$ cat src/rtl/match_controller.sv
// Pong match sequencer: gates play, paces serve and post-point pauses in frames,
// keeps both scores and declares the winner.
//
//  state | meaning
//  ------+-----------------------------------------------
//  IDLE  | waiting for the first start key edge
//  SERVE | ball held at centre for SERVE_FRAMES frames
//  PLAY  | rally in progress, motion enabled
//  POINT | post-point pause for POINT_FRAMES frames
//  OVER  | a score reached WIN_SCORE, waiting for restart
module match_controller #(
    parameter int SCORE_W      = 4,
    parameter int WIN_SCORE    = 9,
    parameter int SERVE_FRAMES = 60,
    parameter int POINT_FRAMES = 90,
    parameter int FRAME_CNT_W  = 7
) (
    input  logic               clk_i,
    input  logic               rst_i,
    input  logic               new_frame_i,
    input  logic               start_i,
    input  logic               player_miss_i,
    input  logic               enemy_miss_i,
    output logic               run_o,
    output logic               ball_reset_o,
    output logic               serve_dir_o,
    output logic [SCORE_W-1:0] player_score_o,
    output logic [SCORE_W-1:0] enemy_score_o,
    output logic [2:0]         state_o,
    output logic               game_over_o,
    output logic               winner_o
);

    typedef enum logic [2:0] {
        IDLE  = 3'd0,
        SERVE = 3'd1,
        PLAY  = 3'd2,
        POINT = 3'd3,
        OVER  = 3'd4
    } state_t;

    localparam logic [FRAME_CNT_W-1:0] SERVE_LAST = FRAME_CNT_W'(SERVE_FRAMES - 1);
    localparam logic [FRAME_CNT_W-1:0] POINT_LAST = FRAME_CNT_W'(POINT_FRAMES - 1);
    localparam logic [SCORE_W-1:0]     WIN        = SCORE_W'(WIN_SCORE);

    state_t                 state_q, state_d;
    logic [FRAME_CNT_W-1:0] frame_cnt_q, frame_cnt_d;
    logic [SCORE_W-1:0]     player_score_q, player_score_d;
    logic [SCORE_W-1:0]     enemy_score_q, enemy_score_d;
    logic                   start_q;
    logic                   run_q, run_d;
    logic                   ball_reset_q, ball_reset_d;
    logic                   serve_dir_q, serve_dir_d;
    logic                   game_over_q, game_over_d;
    logic                   winner_q, winner_d;

    logic start_edge;
    logic serve_done;
    logic point_done;
    logic win_reached;

    assign start_edge  = start_i & ~start_q;
    assign serve_done  = new_frame_i && (frame_cnt_q == SERVE_LAST);
    assign point_done  = new_frame_i && (frame_cnt_q == POINT_LAST);
    assign win_reached = (player_score_q == WIN) || (enemy_score_q == WIN);

    // start_q resets high so a key held through reset is not seen as an edge
    always_ff @(posedge clk_i) begin
        if (rst_i) begin
            state_q        <= IDLE;
            frame_cnt_q    <= '0;
            player_score_q <= '0;
            enemy_score_q  <= '0;
            start_q        <= 1'b1;
            run_q          <= 1'b0;
            ball_reset_q   <= 1'b0;
            serve_dir_q    <= 1'b0;
            game_over_q    <= 1'b0;
            winner_q       <= 1'b0;
        end else begin
            state_q        <= state_d;
            frame_cnt_q    <= frame_cnt_d;
            player_score_q <= player_score_d;
            enemy_score_q  <= enemy_score_d;
            start_q        <= start_i;
            run_q          <= run_d;
            ball_reset_q   <= ball_reset_d;
            serve_dir_q    <= serve_dir_d;
            game_over_q    <= game_over_d;
            winner_q       <= winner_d;
        end
    end

    always_comb begin
        state_d = state_q;
        case (state_q)
            IDLE:    if (start_edge) state_d = SERVE;
            SERVE:   if (serve_done) state_d = PLAY;
            PLAY:    if (player_miss_i || enemy_miss_i) state_d = POINT;
            POINT:   if (point_done) state_d = win_reached ? OVER : SERVE;
            OVER:    if (start_edge) state_d = SERVE;
            default: state_d = IDLE;
        endcase
    end

    // Output flops look at state_d so each output lines up with the state it belongs to
    always_comb begin
        player_score_d = player_score_q;
        enemy_score_d  = enemy_score_q;
        serve_dir_d    = serve_dir_q;
        winner_d       = winner_q;
        run_d          = (state_d == PLAY);
        ball_reset_d   = (state_d == SERVE) && (state_q != SERVE);
        game_over_d    = (state_d == OVER);

        if (state_d != state_q)
            frame_cnt_d = '0;
        else if (new_frame_i && (state_q == SERVE || state_q == POINT))
            frame_cnt_d = frame_cnt_q + FRAME_CNT_W'(1);
        else
            frame_cnt_d = frame_cnt_q;

        case (state_q)
            IDLE: begin
                if (start_edge) begin
                    player_score_d = '0;
                    enemy_score_d  = '0;
                    serve_dir_d    = 1'b0;
                end
            end
            PLAY: begin
                if (player_miss_i) begin
                    enemy_score_d = enemy_score_q + SCORE_W'(1);
                    serve_dir_d   = 1'b0;
                end else if (enemy_miss_i) begin
                    player_score_d = player_score_q + SCORE_W'(1);
                    serve_dir_d    = 1'b1;
                end
            end
            POINT: begin
                if (point_done && win_reached)
                    winner_d = (player_score_q == WIN);
            end
            OVER: begin
                if (start_edge) begin
                    player_score_d = '0;
                    enemy_score_d  = '0;
                    winner_d       = 1'b0;
                end
            end
            default: ;
        endcase
    end

    assign run_o          = run_q;
    assign ball_reset_o   = ball_reset_q;
    assign serve_dir_o    = serve_dir_q;
    assign player_score_o = player_score_q;
    assign enemy_score_o  = enemy_score_q;
    assign state_o        = state_q;
    assign game_over_o    = game_over_q;
    assign winner_o       = winner_q;

endmodule

$ cat config.mk
export PLATFORM = ihp-sg13g2
export DESIGN_NAME = match_controller
export DESIGN_NICKNAME = d
export VERILOG_FILES = /design/src/rtl/match_controller.sv
export SDC_FILE = /design/constraint.sdc
export NUM_CORES = 1
export LEC_CHECK = 0
export BUFFER_PORTS_ARGS = -buffer_cell sg13g2_buf_2
export CORE_MARGIN = 24
export CORE_UTILIZATION = 46
export CTS_BUF_LIST = sg13g2_buf_8 sg13g2_buf_16
export CTS_CLUSTER_DIAMETER = 80
export DETAILED_ROUTE_END_ITERATION = 10
export PLACE_DENSITY = 0.73
export SYNTH_ARGS = -nofsm -noshare
export SYNTH_HDL_FRONTEND = slang
export SYNTH_SLANG_ARGS = --single-unit
$ cat constraint.sdc
create_clock -name clk_i -period 1.55 [get_ports clk_i]
set_input_delay 0.2325 -clock clk_i [delete_from_list [all_inputs] [get_ports clk_i]]
set_output_delay 0.2325 -clock clk_i [all_outputs]
set_load 0.01 [all_outputs]
$ cat ihp-sg13g2_excerpts/config.mk
# From ihp-sg13g2/config.mk (excerpt)
# The design's config.mk overrides what is set with ?=.
export DONT_USE_CELLS += \
sg13g2_lgcp_1 \
sg13g2_sighold \
sg13g2_slgcp_1 \
sg13g2_dfrbp_2
export MIN_ROUTING_LAYER    ?= Metal2
export MAX_ROUTING_LAYER    ?= Metal5
$ cat ihp-sg13g2_excerpts/tech.lef
# From ihp-sg13g2/lef/sg13g2_tech.lef (excerpt)
LAYER Metal2
  TYPE ROUTING ;
  DIRECTION VERTICAL ;
  PITCH 0.48 ;
  WIDTH 0.20 ;
END Metal2
LAYER Metal3
  TYPE ROUTING ;
  DIRECTION HORIZONTAL ;
  PITCH 0.42 ;
  WIDTH 0.20 ;
END Metal3
LAYER Metal4
  TYPE ROUTING ;
  DIRECTION VERTICAL ;
  PITCH 0.48 ;
  WIDTH 0.20 ;
END Metal4
LAYER Metal5
  TYPE ROUTING ;
  DIRECTION HORIZONTAL ;
  PITCH 0.42 ;
  WIDTH 0.20 ;
END Metal5
# From ihp-sg13g2/lef/sg13g2_stdcell.lef (excerpt)
SITE CoreSite
  CLASS CORE ;
  SIZE 0.48 BY 3.78 ;
END CoreSite
$ cat ihp-sg13g2_excerpts/setRC.tcl
# From ihp-sg13g2/setRC.tcl (excerpt)
# Resistance in kohm and capacitance in pF, per um of wire. Final timing uses extracted values instead.
set_layer_rc -layer Metal2 -resistance 2.53519E-03 -capacitance 1.69121E-04
set_layer_rc -layer Metal3 -resistance 1.54329E-03 -capacitance 1.82832E-04
set_layer_rc -layer Metal4 -resistance 6.31424E-04 -capacitance 1.66454E-04
set_layer_rc -layer Metal5 -resistance 6.84051E-04 -capacitance 8.57431E-05
set_wire_rc -signal -resistance 2.07259E-03 -capacitance 1.73072E-04
set_wire_rc -clock -resistance 2.48603E-03 -capacitance 1.44812E-04
$ cat ihp-sg13g2_excerpts/cells.lib
/* Excerpt of the cell library that the flow read, with its values unchanged. It holds, for a
   selection of cell families, the type with the most instances after synthesis (run 1). It also
   covers part of the worst setup path after synthesis (run 1). Delay tables are given for some arcs
   of that path. Of an arc's conditions, only those that set its delay on the path are kept. The
   other tables are samples, cut to their first index points. Other cells, attributes and tables are
   omitted. */
/* ihp-sg13g2/lib/sg13g2_stdcell_typ_1p20V_25C.lib */
library (sg13g2_stdcell_typ_1p20V_25C) {
  delay_model : table_lookup;
  capacitive_load_unit (1,pf);
  leakage_power_unit : "1pW";
  time_unit : "1ns";
  voltage_unit : "1V";
  nom_temperature : 25;
  nom_voltage : 1.2;
  operating_conditions (sg13g2_stdcell_typ_1p20V_25C) {
    process : 1;
    temperature : 25;
    voltage : 1.2;
  }
  power_lut_template (POWER_7x7ds1) {
    variable_1 : input_transition_time;
    variable_2 : total_output_net_capacitance;
  }
  lu_table_template (TIMING_DELAY_7x7ds1) {
    variable_1 : input_net_transition;
    variable_2 : total_output_net_capacitance;
  }
  power_lut_template (passive_POWER_7x1ds1) {
    variable_1 : input_transition_time;
  }
  cell (sg13g2_dfrbpq_1) {
    area : 48.9888;
    cell_leakage_power : 510.516;
    pin (Q) {
      direction : "output";
      function : "IQ";
      timing () {
        related_pin : "CLK";
        timing_sense : non_unate;
        timing_type : rising_edge;
        cell_fall (TIMING_DELAY_7x7ds1) {
          index_1 ("0.0186, 0.0966, 0.174, 0.3294, 0.6408, 1.263, 2.5074");
          index_2 ("0.001, 0.0234, 0.039, 0.0648, 0.108, 0.18, 0.3");
          values ( \
            "0.154285, 0.209118, 0.243731, 0.300859, 0.396453, 0.555453, 0.820278", \
            "0.191894, 0.246853, 0.281603, 0.338701, 0.434144, 0.593605, 0.857955", \
            "0.217177, 0.272107, 0.306819, 0.363899, 0.459339, 0.618299, 0.883161", \
            "0.253708, 0.308658, 0.343414, 0.400468, 0.495945, 0.654813, 0.919667", \
            "0.304544, 0.359502, 0.394272, 0.451322, 0.546755, 0.705678, 0.97054", \
            "0.373717, 0.428682, 0.463415, 0.520528, 0.615938, 0.774976, 1.03977", \
            "0.460282, 0.51517, 0.549932, 0.607023, 0.702482, 0.861511, 1.12629" \
          );
        }
      }
    }
    pin (CLK) {
      direction : "input";
      capacitance : 0.00276968;
      internal_power () {
        rise_power (passive_POWER_7x1ds1) {
          index_1 ("0.0186, 0.0966");
          values ( \
            "0.0110468, 0.0106605" \
          );
        }
      }
    }
    pin (D) {
      direction : "input";
      capacitance : 0.00141962;
    }
    pin (RESET_B) {
      direction : "input";
      capacitance : 0.00508666;
    }
    ff (IQ,IQN) {
      clear : "RESET_B'";
      clocked_on : "CLK";
      next_state : "D";
    }
  }
  cell (sg13g2_nand2_1) {
    area : 7.2576;
    cell_leakage_power : 81.2456;
    pin (Y) {
      direction : "output";
      function : "!(A*B)";
    }
    pin (A) {
      direction : "input";
      capacitance : 0.00288593;
    }
    pin (B) {
      direction : "input";
      capacitance : 0.00297812;
    }
  }
  cell (sg13g2_nor2_1) {
    area : 7.2576;
    cell_leakage_power : 82.9235;
    pin (Y) {
      direction : "output";
      function : "!(A+B)";
      internal_power () {
        related_pin : "B";
        rise_power (POWER_7x7ds1) {
          index_1 ("0.0186, 0.0966");
          index_2 ("0.001, 0.0234");
          values ( \
            "0.00214703, 0.00254861", \
            "0.00206685, 0.00230515" \
          );
        }
      }
    }
    pin (A) {
      direction : "input";
      capacitance : 0.00304068;
    }
    pin (B) {
      direction : "input";
      capacitance : 0.00291906;
    }
  }
  cell (sg13g2_nor2_2) {
    area : 10.8864;
    pin (Y) {
      direction : "output";
      function : "!(A+B)";
      timing () {
        related_pin : "A";
        timing_sense : negative_unate;
        timing_type : combinational;
        cell_rise (TIMING_DELAY_7x7ds1) {
          index_1 ("0.0186, 0.0966, 0.174, 0.3294, 0.6408, 1.263, 2.5074");
          index_2 ("0.001, 0.0234, 0.039, 0.0648, 0.108, 0.18, 0.3");
          values ( \
            "0.0393946, 0.106203, 0.15156, 0.226241, 0.351065, 0.55913, 0.905332", \
            "0.0627281, 0.136898, 0.183051, 0.258155, 0.383367, 0.591488, 0.938075", \
            "0.0745904, 0.16073, 0.209575, 0.286174, 0.411712, 0.620061, 0.966714", \
            "0.0886413, 0.198483, 0.254663, 0.338018, 0.468399, 0.678387, 1.02547", \
            "0.103554, 0.253653, 0.325128, 0.424193, 0.570256, 0.792368, 1.14477", \
            "0.12346, 0.326083, 0.422011, 0.551189, 0.728166, 0.984079, 1.36435", \
            "0.151259, 0.4223, 0.551574, 0.725507, 0.961217, 1.27751, 1.72753" \
          );
        }
      }
    }
    pin (A) {
      direction : "input";
      capacitance : 0.00580332;
    }
    pin (B) {
      direction : "input";
      capacitance : 0.00560432;
    }
  }
  cell (sg13g2_xor2_1) {
    area : 14.5152;
    pin (X) {
      direction : "output";
      function : "(A^B)";
      timing () {
        related_pin : "B";
        timing_sense : positive_unate;
        timing_type : combinational;
        when : "!A";
        cell_fall (TIMING_DELAY_7x7ds1) {
          index_1 ("0.0186, 0.0966, 0.174, 0.3294, 0.6408, 1.263, 2.5074");
          index_2 ("0.001, 0.0234, 0.039, 0.0648, 0.108, 0.18, 0.3");
          values ( \
            "0.0809645, 0.141876, 0.177067, 0.234528, 0.330408, 0.490294, 0.756544", \
            "0.112178, 0.174534, 0.210026, 0.267472, 0.363279, 0.522967, 0.78912", \
            "0.133433, 0.197358, 0.233275, 0.290774, 0.386687, 0.546587, 0.812502", \
            "0.163567, 0.230612, 0.266597, 0.324382, 0.420676, 0.5805, 0.846538", \
            "0.203263, 0.277128, 0.313833, 0.37142, 0.467291, 0.6271, 0.893498", \
            "0.253888, 0.337879, 0.376417, 0.43392, 0.530161, 0.689753, 0.955462", \
            "0.313236, 0.417072, 0.460775, 0.52154, 0.618794, 0.779204, 1.04564" \
          );
        }
      }
    }
    pin (A) {
      direction : "input";
      capacitance : 0.00574527;
    }
    pin (B) {
      direction : "input";
      capacitance : 0.00513561;
    }
  }
}
The excerpt's cells in the synthesized netlist (run 1)
Cells by type: dfrbpq_1 (number 23, area of all instances 1126.7 um2); nor2_1 (number 12, area of all instances 87.1 um2); nand2_1 (number 9, area of all instances 65.3 um2); xor2_1 (number 8, area of all instances 116.1 um2); nor2_2 (number 2, area of all instances 21.8 um2); other types (27) (number 87, area of all instances 965.1 um2); all cells (number 141, area of all instances 2382.2 um2).

Worst setup path after synthesis (run 1), arc by arc
OpenSTA, ideal clock, no wires.

Path type: register to register. Clock arrival at the launching flip-flop: 0.0000 ns.

Arcs: dfrbpq_1 (pins CLK to Q, transitions rise to fall, input slew 0.0000 ns, output load 0.0207 pF, arc delay 0.1934 ns); buf_8 (pins A to X, transitions fall to fall, input slew 0.0708 ns, output load 0.0287 pF, arc delay 0.0978 ns); nor2_2 (pins A to Y, transitions fall to rise, input slew 0.0280 ns, output load 0.0141 pF, arc delay 0.0818 ns); and4_2 (pins D to X, transitions rise to rise, input slew 0.0878 ns, output load 0.0146 pF, arc delay 0.2229 ns); nand4_1 (pins D to Y, transitions rise to fall, input slew 0.0648 ns, output load 0.0050 pF, arc delay 0.1308 ns); xor2_1 (pins B to X, transitions fall to fall, input slew 0.1063 ns, output load 0.0055 pF, arc delay 0.1273 ns); nor2_2 (pins B to Y, transitions fall to rise, input slew 0.0667 ns, output load 0.0014 pF, arc delay 0.0451 ns).

Arrival: 0.8991 ns. Required time: 1.4298 ns. Slack: 0.5307 ns.

==> flow_summary_export.csv, run 1 <==
group,metric,value,unit
synth,syn_inst,141,
synth,yosys_register_bits,23,
timing,post-route-period-util,0.827,
synth,yosys_warnings,1,
die,core_area,4870,µm²
power,p_total,1.24,mW
route,drc,0,
timing,rsz0062_at_grt,"no",
power,p_per_area,448,nW/µm²
route,routed_via_density,5.76,
synth,synth_cell_types,32,
timing,hold_violations,0,
job,cap_violations,0,
die,die_w,120,µm
global_routing,antenna_found_initial,0,
worst_setup_path,critPathKind,"reg2reg",
global_routing,grt_usage,0.0410,
synth,synth.area.top_cells,"dfrbpq_1 47%, nor3_2 5.5%, xor2_1 4.9%, nor2b_1 3.8%, nor2_1 3.7%",
die,num_tap_cells,0,
worst_setup_path,end_kind,"register",
cts,clk_pin_slew,0.03,ns
route,dr.first_iter.drc_count,86,
route,routed_wl,4010,µm
route,avgRoutedWirePerCell,21.5,µm
cts,clk_latency,0.14,ns
worst_setup_path,cp.arrival,1.28,ns
worst_setup_path,worst_setup_path_start_kind,"register",
global_routing,grt_use_metal4,0.000995,
cts,cts_buffers,5,
global_routing,grt_max_degree,9,
placement,portBuffers,21,
timing,max_freq,781,MHz
timing,fin_crit,1.28,ns
timing,drv_fanout,0,
die,fp.dieH,120,µm
cts,cts_tree,"built",
global_routing,grt_pass1_wl,6360,µm
timing,max-slew-margin-rel,0.823,
power,vdd_drop_max,4.42,mV
die,rows,18,
cts,ctsHoldBuffers,0,
route,ant_nets,0,
worst_setup_path,crit_path_end,"frame_cnt_q[1]$_SDFFE_PP0P_",
route,dr.pass1.iters,4,
worst_setup_path,worst-path-max-fanout,8,
worst_setup_path,crit_start,"game_over_o$_SDFF_PP0_",
cts,cts_root_buf,"buf_8",
placement,place.gp.congestion,0.495,
min_path,hp-class,"in2reg",
power,p_leak,142,nW
cts,post_cts_resized,0,
finish,area_growth,16.6,%
die,die_area,14400,µm²
cts,cts_buffer_depth,2,
worst_setup_path,crit_required,1.55,ns
route,vias,1071,
min_path,holdPathStages,2,
cts,clock_sinks,23,
die,initial_utilization,0.490,
timing,skew,0.00155,ns
synth,seq_area_frac_synth,0.473,
worst_setup_path,ff2ff_path_depth,6,
global_routing,grt_use_metal3,0.0613,
global_routing,busiest_layer,"Metal2",
worst_setup_path,timing.rr.start,"game_over_o$_SDFF_PP0_",
worst_setup_path,ff2ff_setup_slack,0.27,ns
synth,ys.flop_type,"dfrbpq_1",
timing,slew_viol_final,0,
finish,num_antenna_cells,0,
timing,final-setup-viol-count,0,
finish,drive_above_1_share,0.215,
synth,synth_top_cell_by_area,"dfrbpq_1",
synth,synth_top_area_share,0.473,
placement,dp_hpwl,3250,µm
cts,post-cts-setup-buffers,0,
global_routing,grt.metal2_usage,0.107,
synth,synthesis.area,2380,µm²
finish,nNetsFinal,193,
synth,post_synth.cell_area_avg,16.9,µm²
status,outcome,"finished, final reports clean",
timing,setup_tns,0,ns
die,ios,22,
cts,cts_htree_levels,2,
timing,tightestPinTransition,0.444,ns
worst_setup_path,reg2reg_to,"frame_cnt_q[1]$_SDFFE_PP0P_",
global_routing,grt_pass1_vias,1060,
global_routing,grt_overflow,0,
-- cell type report --
class,count,area (µm²)
clock buffers,5,118
clock inverters,1,5.44
fillers,273,2090
inverters,4,21.8
multi-input cells,106,1120
flip-flops and latches,23,1130
tie cells,23,167
repair buffers,24,214
-- synth_stat cells (2+ instances only) --
master	instances
or2_1	3
buf_1	3
o21ai_1	4
nor2_2	2
and2_1	7
nor2b_1	10
nand3b_1	3
buf_8	3
nand2b_1	3
a21oi_1	8
inv_1	4
xnor2_1	5
nor2_1	12
nand3_1	6
nor3_2	8
xor2_1	8
a22oi_1	3
or4_1	2
nor3_1	4
nand2_1	9
dfrbpq_1	23
-- critical path, stage by stage, from the launching register on --
cell and delay, ns:
dfrbpq_1 0.20, buf_2 0.14, nor2b_1 0.09, and2_1 0.12, nand2_1 0.06, nand3b_1 0.38, nor3_2 0.16
-- power breakdown --
part           internal [mW]  switching [mW]
clock                  0.240           0.145
combinational         0.0153          0.0326
sequential             0.808         0.00303
-- cells in the final DEF, fill, tap and decap left out, drive strengths merged, types with 6 or more instances in the layout --
master  instances
buf            29
dfrbpq         23
tiehi          23
nor2           14
nor3           12
nor2b          10
nand2          10
a21oi           8
xor2            8
and2            7
nand3           6
-- kinds of logic (layout without fill, tap and decap cells) --
group | count (synthesis) | in the layout | synth area share
simple gates | 76 | 76 | 0.320
flops | 23 | 23 | 0.473
compound gates | 16 | 16 | 0.0655
xor+xnor | 13 | 13 | 0.0792
buf+inv | 11 | 34 | 0.0518
other cells | 1 | 23 | 0.00305
mux | 1 | 1 | 0.00762
-- worst min-delay path by stage --
| stage | start | end |
|---|---|---|
| 5_1_grt | rst_i | state_o[0]$_SDFF_PP0_ |
| 3_3_place_gp | serve_dir_o$_SDFFE_PP0P_ | serve_dir_o$_SDFFE_PP0P_ |
| 4_1_cts | rst_i | state_o[0]$_SDFF_PP0_ |
| 3_5_place_dp | serve_dir_o$_SDFFE_PP0P_ | serve_dir_o$_SDFFE_PP0P_ |
| 6_report | rst_i | state_o[0]$_SDFF_PP0_ |
| 2_1_floorplan | serve_dir_o$_SDFFE_PP0P_ | serve_dir_o$_SDFFE_PP0P_ |
-- state kept, by name, indices dropped and copies added, names as in the netlist --
name            count
game_over_o         1
ball_reset_o        1
start_q             1
player_score_o      4
winner_o            1
state_o             2
run_o               1
frame_cnt_q         7
enemy_score_o       4
serve_dir_o         1
-- metrics by stage --
stage,worst slack [ns],utilization,instance area [µm²],std cells,hold WS (ns)
detailed placement,0.245,0.545,2650,180,0.288
global route,0.181,0.571,2780,186,0.252
CTS,0.258,0.571,2780,186,0.249
global placement,0.339,0.545,2650,180,0.276
floorplan,0.531,-,2540,163,0.290
finish,0.269,0.571,2780,186,0.252
-- metal layers --
layer	routed length [µm]	up-vias
Metal3	1650	50
Metal5	0	-
Metal2	2120	458
Metal1	-	563
Metal4	236	0
No activity file was read; power rests on OpenSTA's default activity.
==> run 2: changes to the inputs <==
Settings changed: PLACE_DENSITY 0.73 to 0.76.
Clock period 1.55 ns to 1.1 ns, I/O delays scaled along.
==> flow_summary_export.csv, run 2 (synthesis results as in run 1) <==
group,metric,value,unit
worst_setup_path,cp.arrival,1.08,ns
global_routing,grt_overflow,0,
power,intPower,1.51,mW
power,p_per_area,598,nW/µm²
timing,max_freq,952,MHz
timing,slew_viol_final,0,
finish,largest-register,"frame_cnt_q",
timing,tightestPinTransition,0.208,ns
global_routing,grt_usage,0.0448,
cts,cts_htree_levels,2,
die,die_w,120,µm
global_routing,grt_max_degree,9,
route,dr.pass1.iters,4,
die,die_area,14400,µm²
worst_setup_path,max_stage_delay,0.24,ns
die,ios,22,
status,outcome,"finished, final reports clean",
job,cap_violations,0,
placement,portBuffers,21,
finish,area_growth,23.8,%
worst_setup_path,critPathKind,"reg2reg",
power,vdd_drop_max,5.13,mV
power,switching_share,0.143,
global_routing,grt.metal2_usage,0.121,
power,power_switching,253,µW
worst_setup_path,worstPathCellList,"nand2b_2 > or4_1 > buf_1 > nor2_2 > a22oi_1 > mux2_1",
worst_setup_path,crit_family,"simple AND/OR/NAND/NOR gates",
worst_setup_path,end_kind,"register",
route,vias,1097,
timing,skew,0.00170,ns
die,num_tap_cells,0,
placement,place.gp.congestion,0.505,
cts,cts_tree,"built",
min_path,hp-class,"in2reg",
finish,drive_above_1_share,0.255,
cts,clk_latency,0.14,ns
worst_setup_path,critPathSlowestCell,"or4_1",
finish,final_util,0.606,
placement,placed_cell_area,2790,µm²
route,dr_wl_metal4,148,µm
worst_setup_path,cp_num_buf_inv,1,
route,wl_metal3,1770,µm
route,wl_metal2,2310,µm
cts,clock_sinks,23,
finish,fin_area,2950,µm²
finish,layout_commonest_cell,"tiehi",
power,p_leak,133,nW
timing,max-slew-margin-rel,0.917,
global_routing,antenna_found_initial,0,
cts,cts_root_buf,"buf_8",
global_routing,grt_pass1_wl,7010,µm
cts,clk_pin_slew,0.03,ns
placement,dp_hpwl,3330,µm
timing,fin_crit,1.05,ns
cts,cts_buffer_depth,2,
route,routed_via_density,5.49,
timing,hold_violations,0,
power,clock_power_share,0.305,
die,fp.dieH,120,µm
die,core_area,4870,µm²
worst_setup_path,worst-path-max-fanout,3,
route,avgRoutedWirePerCell,21.1,µm
route,drc,0,
route,routed_wl,4230,µm
timing,drv_fanout,0,
route,ant_nets,0,
finish,fin_cells,200,
global_routing,grt_use_metal4,0,
timing,final-setup-viol-count,0,
power,seq_power_share,0.648,
worst_setup_path,worst_setup_path_start_kind,"register",
global_routing,grt_use_metal3,0.0651,
timing,rsz0062_at_grt,"yes",
finish,layout.cells.most_common_list,"23 x tiehi, 22 x buf_2, 19 x dfrbpq_1, 13 x buf_1, 11 x nor2_1",
worst_setup_path,crit_required,1.13,ns
die,rows,18,
cts,ctsHoldBuffers,0,
finish,largest_register_ff_count,7,
cts,cts_buffers,5,
finish,num_antenna_cells,0,
global_routing,busiest_layer,"Metal2",
placement,placedCellCount,192,
route,dr.first_iter.drc_count,95,
power,p_total,1.76,mW
power,power.share.combinational,0.047,
finish,nNetsFinal,207,
timing,post-route-period-util,0.955,
die,initial_utilization,0.490,
global_routing,grt_pass1_vias,1105,
==> run 2: changes by cell type in the layout (fill, tap and decap cells not counted), sizes merged <==
cell / change
buf: +14
==> run 2: repair_timing <==
item	4_1_cts	5_1_grt
setup endpoints to repair	0	12
resized for setup	0	9
hold endpoints to repair	0	0
setup buffers	0	2
==> run 2: final timing paths <==
check	startpoint	to	slack, ns	depth (start not counted)
worst max-delay path	frame_cnt_q[2]$_SDFFE_PP0P_	winner_o$_SDFFE_PP0P_	0.05	6
worst min-delay path	rst_i	game_over_o$_SDFF_PP0_	0.19	2
worst max register to register	frame_cnt_q[2]$_SDFFE_PP0P_	winner_o$_SDFFE_PP0P_	0.05	6
worst min register to register	serve_dir_o$_SDFFE_PP0P_	serve_dir_o$_SDFFE_PP0P_	0.30	2
==> run 2: final cells by class <==
cell class	instances	area [µm²]
flip-flops and latches	23	1130
multi-input cells	106	1140
clock inverters	1	5.44
clock buffers	5	118
inverters	4	21.8
tie cells	23	167
fillers	271	1920
repair buffers	38	365
==> run 2: power by group through the flow <==
stage / clock [mW] / combinational (mW) / sequential, mW
2_1_floorplan: 0 / 0.0546 / 1.15
3_3_place_gp: 0 / 0.0787 / 1.15
3_5_place_dp: 0 / 0.0800 / 1.15
4_1_cts: 0.550 / 0.0804 / 1.14
5_1_grt: 0.592 / 0.0933 / 1.14
6_report: 0.537 / 0.0828 / 1.14
==> run 2: per-layer routing <==
| metal | up-vias | share of wire |
|---|---|---|
| Metal1 | 594 | - |
| Metal5 | - | 0 |
| Metal2 | 475 | 0.55 |
| Metal4 | 0 | 0.035 |
| Metal3 | 28 | 0.42 |
==> run 2: stage by stage <==
| step | TNS [ns] | worst slack, ns | hold slack (ns) |
|---|---|---|---|
| 5_1_grt | -0.135 | -0.0263 | 0.192 |
| 4_1_cts | 0 | 0.0120 | 0.184 |
| 6_report | 0 | 0.0493 | 0.186 |
| 3_3_place_gp | 0 | 0.0616 | 0.276 |
| 2_1_floorplan | 0 | 0.0807 | 0.274 |
| 3_5_place_dp | 0 | 0.0163 | 0.282 |
==> run 3: changes to the inputs <==
Settings changed: GPL_TIMING_DRIVEN set to 0, PLACE_DENSITY 0.76 to 0.68.
Clock period 1.1 ns to 1.3 ns, I/O delays scaled along.
==> flow_summary_export.csv, run 3 (synthesis results as in run 1) <==
group,metric,value,unit
status,outcome,"finished, final reports clean",
power,p_leak,136,nW
timing,skew,0.00337,ns
finish,largest-register,"frame_cnt_q",
timing,setup_tns,0,ns
die,die_area,14400,µm²
route,dr.pass1.iters,3,
worst_setup_path,worst_setup_path_start_kind,"register",
global_routing,grt_pass1_wl,6650,µm
cts,ctsHoldBuffers,0,
cts,clk_pin_slew,0.03,ns
worst_setup_path,crit_path_end,"player_score_o[3]$_SDFFE_PP0P_",
route,dr.first_iter.drc_count,75,
die,num_tap_cells,0,
route,routed_via_density,5.54,
worst_setup_path,ff2ff_path_depth,7,
worst_setup_path,worst-path-max-fanout,8,
job,cap_violations,0,
timing,post-route-period-util,0.907,
timing,drv_fanout,0,
die,initial_utilization,0.490,
worst_setup_path,crit_required,1.33,ns
die,die_w,120,µm
cts,clk_latency,0.14,ns
global_routing,grt_pass1_vias,1101,
route,routed_wl,4030,µm
timing,hold_violations,0,
worst_setup_path,critPathKind,"reg2reg",
timing,setup_ws,0.121,ns
cts,cts_root_buf,"buf_8",
worst_setup_path,ff2ff_setup_slack,0.12,ns
die,rows,18,
global_routing,grt_overflow,0,
placement,dp_hpwl,3240,µm
timing,final-setup-viol-count,0,
cts,cts_buffer_depth,2,
die,ios,22,
finish,drive_above_1_share,0.226,
worst_setup_path,reg2reg_to,"player_score_o[3]$_SDFFE_PP0P_",
cts,clock_sinks,23,
cts,cts_tree,"built",
cts,cts_buffers,5,
worst_setup_path,crit_start,"game_over_o$_SDFF_PP0_",
finish,layout.cells.most_common_list,"23 x buf_2, 23 x dfrbpq_1, 23 x tiehi, 12 x nor2_1, 10 x nor2b_1",
timing,slew_viol_final,0,
timing,max_freq,848,MHz
finish,num_antenna_cells,0,
cts,cts_htree_levels,2,
die,core_area,4870,µm²
worst_setup_path,cp.arrival,1.20,ns
placement,dp_slack,0.0714,ns
worst_setup_path,timing.rr.start,"game_over_o$_SDFF_PP0_",
timing,max-slew-margin-rel,0.912,
global_routing,antenna_found_initial,0,
timing,rsz0062_at_grt,"no",
placement,portBuffers,21,
finish,nNetsFinal,202,
timing,fin_crit,1.18,ns
placement,place.gp.congestion,0.495,
min_path,hp-class,"in2reg",
route,vias,1081,
global_routing,grt_usage,0.0422,
finish,final_util,0.595,
route,drc,0,
global_routing,grt_max_degree,9,
die,fp.dieH,120,µm
power,p_total,1.50,mW
worst_setup_path,end_kind,"register",
power,vdd_drop_max,5.11,mV
finish,area_growth,21.5,%
finish,largest_register_ff_count,7,
power,p_per_area,517,nW/µm²
route,ant_nets,0,
min_path,holdPathStages,2,
timing,tightestPinTransition,0.219,ns
route,avgRoutedWirePerCell,20.7,µm
timing,hold_ws,0.234,ns
-- run 3: changes by cell type in the layout (fill, tap and decap cells not counted) --
cell	change
nor2_2	-1
buf_2	+1
dfrbpq_1	+4
nor2b_2	-3
dfrbpq_2	-4
nor2_1	+1
buf_1	-6
nor2b_1	+3
-- run 3: routing by layer --
metal   global-route usage  wire (µm)
Metal2               0.104       2180
Metal3              0.0686       1810
Metal4                   0         51
Metal5                   0          0
-- run 3: worst min-delay path by stage --
stage | from | endpoint | slack, ns
after global routing | start_i | start_q$_SDFF_PP1_ | 0.23
after detailed placement | serve_dir_o$_SDFFE_PP0P_ | serve_dir_o$_SDFFE_PP0P_ | 0.28
after global placement | serve_dir_o$_SDFFE_PP0P_ | serve_dir_o$_SDFFE_PP0P_ | 0.28
after CTS | start_i | start_q$_SDFF_PP1_ | 0.22
final | start_i | start_q$_SDFF_PP1_ | 0.23
after floorplan | serve_dir_o$_SDFFE_PP0P_ | serve_dir_o$_SDFFE_PP0P_ | 0.29
-- run 3: final cells by class --
class                   count  area [µm²]
repair buffers             26         229
multi-input cells         106        1120
tie cells                  23         167
fillers                   274        1970
clock inverters             1        5.44
inverters                   4        21.8
clock buffers               5         118
flip-flops and latches     23        1130
plain buffers               7         102
-- run 3: repair_timing --
action	4_1_cts	5_1_grt
setup endpoints to repair	0	10
setup buffers	0	2
resized for setup	0	1
-- run 3: through the flow --
| step | cells | cell area (µm²) |
|---|---|---|
| 2_1_floorplan | 163 | 2540 |
| 3_3_place_gp | 184 | 2730 |
| 3_5_place_dp | 187 | 2750 |
| 4_1_cts | 193 | 2880 |
| 5_1_grt | 195 | 2890 |
| 6_report | 195 | 2890 |
-- run 3: worst max-delay path: stages, from the launching register on --
cell and delay [ns]:
dfrbpq_1 0.20, buf_8 0.08, buf_2 0.11, nor2_2 0.11
and4_2 0.24, nand4_1 0.14, xor2_1 0.13, nor2_2 0.05
-- run 3: power by group --
part | internal, mW | switching, mW
logic | 0.0270 | 0.0404
registers | 0.964 | 0.00374
clock network | 0.286 | 0.174
